## src/rtl/mac_result_buffer.sv

```systemverilog
// mac_result_buffer: captures the final accumulation of each MAC dot product
// and queues it in a small show-ahead FIFO behind a valid/ready handshake.
module mac_result_buffer #(
    parameter int WIDTH   = 28,
    parameter int DEPTH   = 4,
    parameter int VEC_LEN = 4
) (
    input  logic                         clk,
    input  logic                         reset,
    input  logic [WIDTH-1:0]             f_in,
    input  logic                         valid_in,
    output logic [WIDTH-1:0]             out_data,
    output logic                         out_valid,
    input  logic                         out_ready,
    output logic [$clog2(DEPTH+1)-1:0]   count,
    output logic                         group_done,
    output logic                         overflow,
    output logic [$clog2(VEC_LEN):0]     elem_idx
);

    localparam int AW = $clog2(DEPTH);
    localparam int CW = $clog2(DEPTH + 1);
    localparam int EW = $clog2(VEC_LEN) + 1;

    localparam logic [EW-1:0] LAST_IDX = EW'(VEC_LEN - 1);
    localparam logic [CW-1:0] FULL_CNT = CW'(DEPTH);

    logic [WIDTH-1:0] mem [DEPTH];
    logic [AW-1:0]    wr_ptr;
    logic [AW-1:0]    rd_ptr;

    logic complete;
    logic full;
    logic pop;
    logic push;
    logic drop;

    // Handshake and completion decode; a pop at full frees the slot the push needs.
    always_comb begin
        complete  = valid_in && (elem_idx == LAST_IDX);
        full      = (count == FULL_CNT);
        out_valid = (count != '0);
        pop       = out_valid && out_ready;
        push      = complete && (!full || pop);
        drop      = complete && full && !pop;
        out_data  = mem[rd_ptr];
    end

    // Position within the current dot product; wraps on the final element.
    always_ff @(posedge clk) begin
        if (reset) begin
            elem_idx <= '0;
        end else if (valid_in) begin
            if (elem_idx == LAST_IDX)
                elem_idx <= '0;
            else
                elem_idx <= elem_idx + EW'(1);
        end
    end

    // Completion pulse and sticky drop flag.
    always_ff @(posedge clk) begin
        if (reset) begin
            group_done <= 1'b0;
            overflow   <= 1'b0;
        end else begin
            group_done <= complete;
            if (drop)
                overflow <= 1'b1;
        end
    end

    // FIFO pointers and occupancy.
    always_ff @(posedge clk) begin
        if (reset) begin
            wr_ptr <= '0;
            rd_ptr <= '0;
            count  <= '0;
        end else begin
            if (push)
                wr_ptr <= wr_ptr + AW'(1);
            if (pop)
                rd_ptr <= rd_ptr + AW'(1);
            case ({push, pop})
                2'b10:   count <= count + CW'(1);
                2'b01:   count <= count - CW'(1);
                default: count <= count;
            endcase
        end
    end

    // Storage; cleared on reset so the head reads zero afterwards.
    always_ff @(posedge clk) begin
        if (reset) begin
            for (int i = 0; i < DEPTH; i++)
                mem[i] <= '0;
        end else if (push) begin
            mem[wr_ptr] <= f_in;
        end
    end

endmodule
```

## config.mk

```make
export PLATFORM = asap7
export DESIGN_NAME = mac_result_buffer
export DESIGN_NICKNAME = d
export VERILOG_FILES = /design/src/rtl/mac_result_buffer.sv
export SDC_FILE = /design/constraint.sdc
export NUM_CORES = 1
export LEC_CHECK = 0
export BUFFER_PORTS_ARGS = -buffer_cell BUFx2_ASAP7_75t_R
export CAP_MARGIN = 40
export CORE_UTILIZATION = 35
export CORNER = WC
export DETAILED_ROUTE_END_ITERATION = 12
export PLACE_DENSITY = 0.65
export SLEW_MARGIN = 0
export SYNTH_ARGS = -nofsm -noshare
export SYNTH_HDL_FRONTEND = slang
export SYNTH_SLANG_ARGS = --single-unit
```

## constraint.sdc

```tcl
# times in ps, capacitances in fF
create_clock -name clk -period 495 [get_ports clk]
set_clock_uncertainty 20 [all_clocks]
set_input_delay 49.5 -clock clk [delete_from_list [all_inputs] [get_ports clk]]
set_output_delay 49.5 -clock clk [all_outputs]
set_load 1 [all_outputs]
```

# Word-level counts from Yosys, hierarchy flattened
# Memories as Yosys holds them, arrays and structs flattened. A register that Yosys moved wholly into a read port is not among the register bits.
# Index checks and enable logic that the tools add are counted.
[word_totals]
n_memories = 1
ramBits = 112
register_bits = 12
out_inout_bits = 37
[classes]
add_sub_neg = 5
n_eq_ne = 4
reduce_logical = 11
n_mux = 12
[memory_table]
columns = ["name", "words", "width", "read_ports", "rd_ports_with_merged_regs", "write_ports", "line", "source"]
rows = [
  ["mem", 4, 28, 1, 1, 4, "28", "logic [WIDTH-1:0] mem [DEPTH];"],
]
[ops]
columns = ["cell", "n"]
rows = [
  ["2-to-1 mux 28 bit", 1],
  ["OR reduction 28 bit", 1],
  ["adder 3 x 1 -> 3 bit, second input constant", 2],
  ["2-to-1 mux 1 bit", 6],
  ["2-to-1 mux 2 bit", 3],
  ["case mux 3 bit (2 select lines)", 1],
  ["logical AND 1 bit", 5],
  ["adder 2 x 1 -> 2 bit, second input constant", 2],
  ["== test 3 x 2 -> 1 bit, second input constant", 1],
  ["== test 3 bit, second input constant", 1],
  ["2-to-1 mux 3 bit", 1],
  ["nonzero test 3 bit", 1],
  ["subtractor 3 x 1 -> 3 bit, second input constant", 1],
  ["== test 2 x 1 -> 1 bit, second input constant", 1],
  ["== test 2 bit, second input constant", 1],
  ["logical NOT 1 bit", 2],
  ["nonzero test 2 bit", 1],
  ["logical OR 1 bit", 1],
]

# Depth between registers and ports, before layout
# Gate-level depths: netlist of run 1.
[depth]
word_depth = 9
depth_mapped = 7
mapped_depth_nobuf = 5

# Worst setup path before layout of run 1
# No wires, ideal clock.
[synth_path]
path_type = "reg2reg"
startpoint = "register elem_idx[1]"
endpoint = "memory mem[3][10]"
path_slack_ps = 84.3
t_required_ps = 446.4
setup_ps = 28.6
n_path_buf = 2
stages_incl_launch_ff = 6
period_less_slack_ps = 410.7
t_arrival_ps = 362.2
path_cell_list = "DFFHQNx1 > OR5x1 > BUFx6f > NOR2x2 > BUFx12f > AO31x2"
[synth_lines]
columns = ["element", "line", "source"]
rows = [
  ["start: declaration", "18", "output logic [$clog2(VEC_LEN):0] elem_idx"],
  ["start signal: assignment", "57", "elem_idx <= elem_idx + EW'(1);"],
  ["end: declaration", "28", ""],
]

==> results of run 1 <==
-- stage by stage --
stage	util (%)	cells	hold WS (ps)	worst slack, ps	power [mW]
final	43.4	1020	4.50	-14.4	0.529
after detailed placement	37.5	866	72.0	52.7	0.276
after global routing	43.4	1020	1.58	-31.0	0.540
after global placement	37.5	866	72.1	60.6	0.276
after floorplan	-	716	37.7	84.3	0.266
after CTS	43.1	1010	0.0258	-14.4	0.529
-- power groups by stage --
| stage | clock network [mW] | registers [mW] | logic [mW] |
|---|---|---|---|
| after CTS | 0.253 | 0.242 | 0.0343 |
| after global routing | 0.261 | 0.242 | 0.0367 |
| after detailed placement | 0 | 0.250 | 0.0257 |
| after floorplan | 0 | 0.250 | 0.0163 |
| after global placement | 0 | 0.250 | 0.0257 |
| final | 0.252 | 0.242 | 0.0347 |
-- cell usage after synthesis, drive strengths merged --
library cell	number	share of area, %
AO22	28	4.2
AND4	3	0.32
OAI22	28	4.3
AO31	28	6.9
NOR2	61	5.7
AO21	90	8.4
BUF	67	6.5
OA211	61	7.5
AND3	33	3.0
XOR2	1	0.17
OAI21	3	0.37
OR5	3	0.37
AOI211	1	0.18
OR4	2	0.21
OR3	2	0.18
XNOR2	1	0.17
OR2	4	0.37
AND2	4	0.37
OA21	30	3.2
NAND2	36	3.3
AND5	3	0.55
OA31	1	0.23
DFFHQN	126	39
INV	100	4.7
-- cell usage in the layout (no fill, tap or decap), types with 30 or more instances in the layout --
cell type    n
OA211x2     61
DFFHQNx1   124
INVx1       93
NAND2x1     36
OA21x2      30
AO21x1      79
NOR2x1      59
AND3x1      33
BUFx2      197
-- routing by layer --
layer / track usage (%) / up-vias
M4: 2.06 / 52
M7: 0 / -
M3: 14.7 / 399
M6: 0 / 0
M2: 18.7 / 3816
M5: 1.68 / 0
M1: - / 2816
-- timing repair --
| action | 4_1_cts | 5_1_grt |
|---|---|---|
| hold endpoints to repair | 119 | 6 |
| cloned | 3 | 1 |
| setup buffers | 3 | 4 |
| endpoints found under the setup margin | 28 | 28 |
| resized for setup | 27 | 9 |
| pin swaps | 0 | 1 |
| hold buffers | 108 | 6 |
-- state kept, by name, summed over array words and instances (netlist names), named ones only --
register and flops:
elem_idx 3, wr_ptr 2, group_done 1, mem 112, rd_ptr 2, count 3, overflow 1
-- logic make-up after synthesis --
kind of cell,count (synthesis),synth area share (%)
AO/OA/AOI/OAI,270,35.3
buffers and inverters,167,11.2
AND/OR/NAND/NOR,151,14.5
flip-flops,126,38.7
XOR/XNOR,2,0.338
-- final timing paths --
path | start | to
worst max register to register | elem_idx[1]$_SDFFE_PP0P_ | mem[3][13]$_DFFE_PP_
worst max-delay path | register | out_data[21]
worst min-delay path | f_in[12] | mem[1][12]$_SDFFCE_PN0P_
worst min register to register | overflow$_SDFFE_PP0P_ | overflow$_SDFFE_PP0P_
-- cell type report --
class | instances | area (µm²) | area share, %
multi-input combinational | 423 | 47.6 | 41.3
sequential | 126 | 36.8 | 31.9
timing repair buffer | 221 | 17.8 | 15.4
clock buffer | 27 | 4.90 | 4.25
inverter | 100 | 4.55 | 3.94
tap | 120 | 3.50 | 3.03
clock inverter | 3 | 0.219 | 0.190
-- critical path, stage by stage, from the launching register on --
cell	delay [ps]
DFFHQNx3	115
BUFx2	46
BUFx12f	33
OA211x2	51
AO21x1	36
BUFx2	32
==> impl_metrics.env, run 1 <==
export IMPL_outcome="complete, but fails checks"
export IMPL_violations="negative setup slack"
export IMPL_cts_inserted_buffers=17
export IMPL_criticalPathCategory="register to output pin"
export IMPL_synth_seq_cells=126
export IMPL_slew_headroom_pct=35.5
export IMPL_fmax_mhz=1960
export IMPL_clockPowerShare_pct=47.6
export IMPL_hold_violations=0
export IMPL_fp_row_count=60
export IMPL_worst_slack_ps=-14.4
export IMPL_syn_avg_cell_area_um2=0.133
export IMPL_die_w_um=18.5
export IMPL_cts_buffer_depth=2
export IMPL_min_period_ps=509
export IMPL_drt_iter0_drc=125
export IMPL_syn_nets=748
export IMPL_p_int_mw=0.415
export IMPL_fillers=1318
export IMPL_comb_power_share_pct=6.6
export IMPL_wl_m4_um=206
export IMPL_post_dp_hpwl_mm=1.32
export IMPL_routed_top_layer="M5"
export IMPL_grt_pass1_wl_mm=3.31
export IMPL_fin_crit_sh_pct=103
export IMPL_cellPowerDensity_mw_per_mm2=4580
export IMPL_dr_pass1_iters=4
export IMPL_design_die_area_um2=341
export IMPL_wl_m2_um=889
export IMPL_avgViaCountPerCell=6.94
export IMPL_peakVddDrop_v=0.00269
export IMPL_max_cap_violations=0
export IMPL_syn_inst=716
export IMPL_worst_ep_required_time_ps=426
export IMPL_tightest_slew_ps=206
export IMPL_p_seq_share_pct=45.8
export IMPL_design_area_um2=115
export IMPL_final_setup_tns_ps=-339
export IMPL_startpoint_type="register"
export IMPL_nNetsFinal=921
export IMPL_cp_end_kind="output pin"
export IMPL_ant_nets=0
export IMPL_drc=0
export IMPL_cp_arrival_ps=440
export IMPL_cts_htree_levels=4
export IMPL_placed_area_um2=99.8
export IMPL_ios=69
export IMPL_syn_area_um2=95.0
export IMPL_insertion_delay_ps=122
export IMPL_initial_core_util_pct=35.7
export IMPL_hold_depth=4
export IMPL_yosysUniqueCellTypes=34
export IMPL_cts_clk_slew_worst_paths_ps=21
export IMPL_layout_drive_gt1_share_pct=47.1
export IMPL_via_count=7083
export IMPL_grt_total_usage_pct=7.59
export IMPL_root_buffer="BUFx4"
export IMPL_hold_class="input pin to register"
export IMPL_first_global_vias=6461
export IMPL_grt_ovfl_total=0
export IMPL_cts_tree="done"
export IMPL_critPathMaxFanout=18
export IMPL_yosysSeqAreaShare_pct=38.7
export IMPL_routed_wl_m3_mm=1.01
export IMPL_die_y_um=18.5
export IMPL_swShare_pct=21.3
export IMPL_p_switching_mw=0.112
export IMPL_place_gp_congestion=0.522
export IMPL_routed_wl_mm=2.14
export IMPL_cts_sinks=126
export IMPL_ys_warn_count=1
export IMPL_numPortBuffers=68
export IMPL_r2r_setup_slack_ps=42
export IMPL_wl_per_cell_um=2.10
export IMPL_setup_viol=28
export IMPL_grt_max_degree=34
export IMPL_area_growth_pct=21.4
export IMPL_core_area_um2=266
export IMPL_slew_viol_final=0
export IMPL_antenna_cells=0
export IMPL_rsz0062_at_grt="yes"
export IMPL_rr_worst_depth=5
export IMPL_leakage_nw=1720
Note: power is estimated with default switching activity, not from simulation.
==> inputs of run 2 (changes only) <==
ABC_AREA = 1   (was default)
CORE_MARGIN = 3   (was default)
==> impl_metrics.env, run 2 <==
export IMPL_critPathMaxFanout=34
export IMPL_rr_worst_depth=9
export IMPL_ant_nets=0
export IMPL_cp_end_kind="output pin"
export IMPL_crit_cells=5
export IMPL_fin_crit_sh_pct=100
export IMPL_grt_ovfl_total=0
export IMPL_yosysSeqAreaShare_pct=39.2
export IMPL_hp_start="out_ready"
export IMPL_outcome="complete, but fails checks"
export IMPL_peakVddDrop_v=0.00242
export IMPL_hold_class="input pin to register"
export IMPL_r2r_setup_slack_ps=35
export IMPL_initial_core_util_pct=36.0
export IMPL_fmax_mhz=2010
export IMPL_synth_seq_cells=126
export IMPL_rsz0062_at_grt="yes"
export IMPL_design_die_area_um2=500
export IMPL_drc=0
export IMPL_cts_sinks=126
export IMPL_drt_iter0_drc=140
export IMPL_first_global_vias=6246
export IMPL_worst_ep_required_time_ps=426
export IMPL_tightest_slew_ps=187
export IMPL_synthTopCellsByCount="AO21x1, DFFHQNx1, AND2x2"
export IMPL_yosysUniqueCellTypes=27
export IMPL_r2r_end="mem[1][21]$_SDFFCE_PN0P_"
export IMPL_timing_critical_path_buf_inv=2
export IMPL_hold_violations=0
export IMPL_post_dp_hpwl_mm=1.33
export IMPL_grt_pass1_wl_mm=3.14
export IMPL_synth_top_cell_by_area="DFFHQNx1"
export IMPL_avgViaCountPerCell=6.33
export IMPL_antenna_cells=0
export IMPL_largest_register="mem"
export IMPL_synthAdderAreaFrac_pct=0
export IMPL_insertion_delay_ps=122
export IMPL_synthXorXnorAreaFrac_pct=0.343
export IMPL_synth_area_leaders="DFFHQNx1, AO21x1, AND2x2, OR2x6, NAND2x1"
export IMPL_violations="negative setup slack"
export IMPL_place_gp_congestion=0.510
export IMPL_cts_tree="done"
export IMPL_synthArstFlopShare_pct=0
export IMPL_largest_register_ffs=112
export IMPL_setup_viol=1
export IMPL_yosys_area_share_simple_pct=33.2
export IMPL_nNetsFinal=921
export IMPL_synth_compound_area_share_pct=18.9
export IMPL_cp_arrival_ps=427
export IMPL_die_y_um=22.4
export IMPL_cp_cell_sequence="BUFx12f -> AO21x1 -> AO21x1 -> NAND2x1 -> BUFx3"
export IMPL_startpoint_type="register"
export IMPL_r2r_start="elem_idx[0]$_SDFFE_PP0P_"
export IMPL_cts_htree_levels=4
export IMPL_cts_clk_slew_worst_paths_ps=22
export IMPL_syn_avg_cell_area_um2=0.125
export IMPL_fp_row_count=59
export IMPL_core_area_um2=260
export IMPL_criticalPathCategory="register to output pin"
export IMPL_dr_pass1_iters=4
export IMPL_cp_slowest_cell="DFFHQNx2"
export IMPL_routed_wl_mm=2.05
export IMPL_leakage_nw=1810
export IMPL_cts_inserted_buffers=17
export IMPL_cellPowerDensity_mw_per_mm2=7180
export IMPL_max_cap_violations=0
export IMPL_layout_common_cells="AO21x1, BUFx2, DFFHQNx1"
export IMPL_endpoint="out_data[4]"
export IMPL_syn_inst=752
export IMPL_min_period_ps=497
export IMPL_ys_flop_type="DFFHQNx1"
export IMPL_ios=69
export IMPL_fillers=1330
export IMPL_grt_total_usage_pct=4.90
export IMPL_worst_slack_ps=-1.53
export IMPL_syn_area_um2=93.6
export IMPL_final_common_cell="AO21x1"
export IMPL_syn_nets=784
export IMPL_synth_most_common_cell="AO21x1"
export IMPL_ys_warn_count=1
export IMPL_die_w_um=22.4
export IMPL_layout_drive_gt1_share_pct=40.0
export IMPL_root_buffer="BUFx4"
export IMPL_slew_viol_final=0
export IMPL_area_growth_pct=20.5
export IMPL_finalPower_mw=0.810
export IMPL_numPortBuffers=68
export IMPL_top_regs="mem: 112 flops, count: 3 flops, elem_idx: 3 flops"
export IMPL_slew_headroom_pct=41.6
export IMPL_via_count=6457
export IMPL_utilization_pct=43.4
export IMPL_synth_top_area_share_pct=39.2
export IMPL_max_stage_delay_ps=118
export IMPL_crit_top_cell="AO21x1"
export IMPL_grt_max_degree=40
export IMPL_synth_comb_area_leader="simple AND/OR/NAND/NOR gates"
export IMPL_wl_per_cell_um=2.01
export IMPL_crit_family="flip-flops"
export IMPL_cts_buffer_depth=2
export IMPL_pre_cts_slack_ps=34.2
==> run 2: changes by cell type in the layout (fill, tap and decap cells not counted), sizes merged, moves of 22 or more <==
| cell | previous run | this run |
|---|---|---|
| NAND2 | 36 | 70 |
| AND2 | 4 | 88 |
| OA21 | 30 | 3 |
| OR2 | 4 | 56 |
| NOR2 | 61 | 35 |
| OAI22 | 28 | 1 |
| OA211 | 61 | 0 |
| INV | 103 | 81 |
| AO31 | 28 | 0 |
| OAI21 | 3 | 33 |
| BUF | 248 | 195 |
| AO21 | 90 | 142 |
| AO22 | 28 | 0 |
| AND3 | 33 | 61 |
==> run 2: layout make-up <==
cell class                      count  area [µm²]  area share, %
Multi-Input combinational cell    500        49.1           43.5
Clock inverter                      7       0.642          0.569
Inverter                           74        3.37           2.99
Sequential cell                   126        36.8           32.6
Timing Repair Buffer              170        13.8           12.2
Tap cell                          118        3.44           3.05
Clock buffer                       25        5.72           5.07
==> run 2: worst min-delay path by stage <==
stage                                           to  slack [ps]  cells past startpoint
after floorplan           elem_idx[0]$_SDFFE_PP0P_          48                      2
after global placement    mem[1][19]$_SDFFCE_PN0P_          55                      1
after detailed placement   mem[1][4]$_SDFFCE_PN0P_          56                      1
after CTS                 mem[2][16]$_SDFFCE_PN0P_         0.5                      4
after global routing        rd_ptr[1]$_SDFFE_PP0P_           7                      5
final                                     register          10                      5
==> run 2: layer usage <==
metal  track usage, %  routed length [µm]  vias up
M1                  -                   -     2669
M2               10.3                 823     3474
M3               9.74                 965      251
M4               1.94                 171       63
M5               1.83                  85        0
M6                  0                   0        0
M7                  0                   0        -
==> run 2: kinds of logic after synthesis <==
kind of cell | count (synthesis)
buffers and inverters | 126
AOI/OAI and AO/OA | 186
and+or+nand+nor | 312
DFF | 126
xor gates and xnor gates | 2
==> run 2: where the power goes <==
group	switching (mW)	internal (mW)
logic	0.122	0.128
registers	0.00600	0.249
clock network	0.104	0.198
==> run 2: tightest hold or removal path, delay by kind of cell <==
family	cells	cell delay (ps)
simple gates	1	28
buf+inv	2	54
compound gates	2	38
==> run 2: per-stage QoR <==
| stage | instance area, µm² | hold WS [ps] | cells | setup TNS [ps] |
|---|---|---|---|---|
| 2_1_floorplan | 93.6 | 47.9 | 752 | 0 |
| 5_1_grt | 113 | 6.69 | 1020 | -390 |
| 3_5_place_dp | 99.8 | 56.3 | 912 | 0 |
| 6_report | 113 | 10.1 | 1020 | -1.53 |
| 3_3_place_gp | 99.8 | 55.2 | 912 | 0 |
| 4_1_cts | 112 | 0.479 | 1014 | -9.53 |
==> run 2: repair_timing <==
action / in CTS / in global routing
hold buffers: 68 / 5
endpoints found under the setup margin: 28 / 28
gates cloned: 0 / 1
gates resized for setup: 27 / 18
setup buffers: 2 / 0
hold endpoints to repair: 122 / 10
pin swaps: 0 / 9
==> inputs of run 3 (changes only) <==
CORE_ASPECT_RATIO = 1.1   (was default)
HOLD_SLACK_MARGIN = 2.0   (was default)
==> impl_metrics.env, run 3 (synthesis gave the netlist of run 2 again) <==
export IMPL_critPathMaxFanout=7
export IMPL_hold_depth=5
export IMPL_fp_row_count=62
export IMPL_violations="negative setup slack"
export IMPL_outcome="complete, but fails checks"
export IMPL_criticalPathCategory="register to output pin"
export IMPL_min_period_ps=508
export IMPL_layout_drive_gt1_share_pct=40.2
export IMPL_initial_core_util_pct=36.0
export IMPL_slew_headroom_pct=42.0
export IMPL_fmax_mhz=1970
export IMPL_core_area_um2=260
export IMPL_final_cells=1025
export IMPL_cts_htree_levels=4
export IMPL_hold_ws_ps=6.52
export IMPL_die_y_um=23.2
export IMPL_leakage_nw=1830
export IMPL_setup_viol=28
export IMPL_cp_arrival_ps=439
export IMPL_cts_buffer_depth=2
export IMPL_slew_viol_final=0
export IMPL_cts_inserted_buffers=17
export IMPL_grt_ovfl_total=0
export IMPL_drt_iter0_drc=85
export IMPL_max_cap_violations=0
export IMPL_cts_sinks=126
export IMPL_grt_max_degree=46
export IMPL_dr_pass1_iters=4
export IMPL_place_gp_congestion=0.524
export IMPL_cts_clk_slew_worst_paths_ps=22
export IMPL_largest_register_ffs=112
export IMPL_area_growth_pct=20.9
export IMPL_root_buffer="BUFx4"
export IMPL_rr_worst_depth=9
export IMPL_largest_register="mem"
export IMPL_wl_per_cell_um=2.06
export IMPL_worst_slack_ps=-13.4
export IMPL_peakVddDrop_v=0.00232
export IMPL_numPortBuffers=68
export IMPL_routed_wl_mm=2.11
export IMPL_die_w_um=21.6
export IMPL_post_dp_hpwl_mm=1.30
export IMPL_cts_tree="done"
export IMPL_final_setup_tns_ps=-240
export IMPL_final_common_cell="AO21x1"
export IMPL_grt_pass1_wl_mm=3.19
export IMPL_tightest_slew_ps=186
export IMPL_placed_area_um2=99.9
export IMPL_cp_end_kind="output pin"
export IMPL_pre_cts_slack_ps=45.7
export IMPL_design_die_area_um2=500
export IMPL_via_count=6390
export IMPL_ant_nets=0
export IMPL_insertion_delay_ps=124
export IMPL_design_area_um2=113
export IMPL_place_inst=911
export IMPL_antenna_cells=0
export IMPL_fin_crit_sh_pct=103
export IMPL_top_regs="mem: 112 flops, count: 3 flops, elem_idx: 3 flops"
export IMPL_first_global_vias=6062
export IMPL_startpoint_type="register"
export IMPL_drc=0
export IMPL_cellPowerDensity_mw_per_mm2=6990
export IMPL_hold_violations=0
export IMPL_hold_class="input pin to register"
export IMPL_nNetsFinal=920
export IMPL_worst_ep_required_time_ps=426
export IMPL_rsz0062_at_grt="yes"
export IMPL_utilization_pct=43.5
export IMPL_layout_common_cells="AO21x1, DFFHQNx1, BUFx2"
export IMPL_avgViaCountPerCell=6.23
export IMPL_grt_total_usage_pct=5.12
export IMPL_ios=69
export IMPL_finalPower_mw=0.792
==> run 3: path summary, 6_finish.rpt <==
path / startpoint / to / slack [ps]
worst max-delay path: register / out_data[15] / -13
worst min register to register: mem[1][2]$_SDFFCE_PN0P_ / mem[1][2]$_SDFFCE_PN0P_ / 56
worst min-delay path: out_ready / rd_ptr[1]$_SDFFE_PP0P_ / 7
worst max register to register: elem_idx[0]$_SDFFE_PP0P_ / mem[1][15]$_SDFFCE_PN0P_ / 42
==> run 3: critical path, stage by stage, from the launching register on <==
cell,delay (ps)
DFFHQNx3,119
BUFx6f,46
BUFx12f,32
AO21x1,30
AO21x1,38
NAND2x1,19
BUFx3,28
==> run 3: final cells by class <==
cell class,instances,area (µm²)
Tap cell,124,3.62
Sequential cell,126,36.8
Clock inverter,7,0.554
Inverter,74,3.46
Timing Repair Buffer,167,14.9
Fill cell,1345,147
Timing Repair inverter,2,0.160
Multi-Input combinational cell,500,49.1
Clock buffer,25,4.67
==> run 3: power by group <==
part	internal, mW	switching [mW]
clock network	0.154	0.0974
logic	0.148	0.134
registers	0.250	0.00586
==> run 3: layer usage <==
metal  global-route usage (%)  routed length, µm  vias to the layer above
M1                          -                  -                     2667
M2                       10.7                836                     3411
M3                       10.3                999                      256
M4                       1.95                171                       56
M5                       2.02                100                        0
M6                          0                  0                        0
M7                          0                  0                        -
==> run 3: repair_timing <==
action | CTS | global route
pin swaps | 24 | 0
gates resized for setup | 60 | 6
endpoints found under the hold margin | 121 | 2
setup buffers | 6 | 0
hold buffers | 67 | 1
cloned | 5 | 3
setup endpoints to repair | 28 | 28
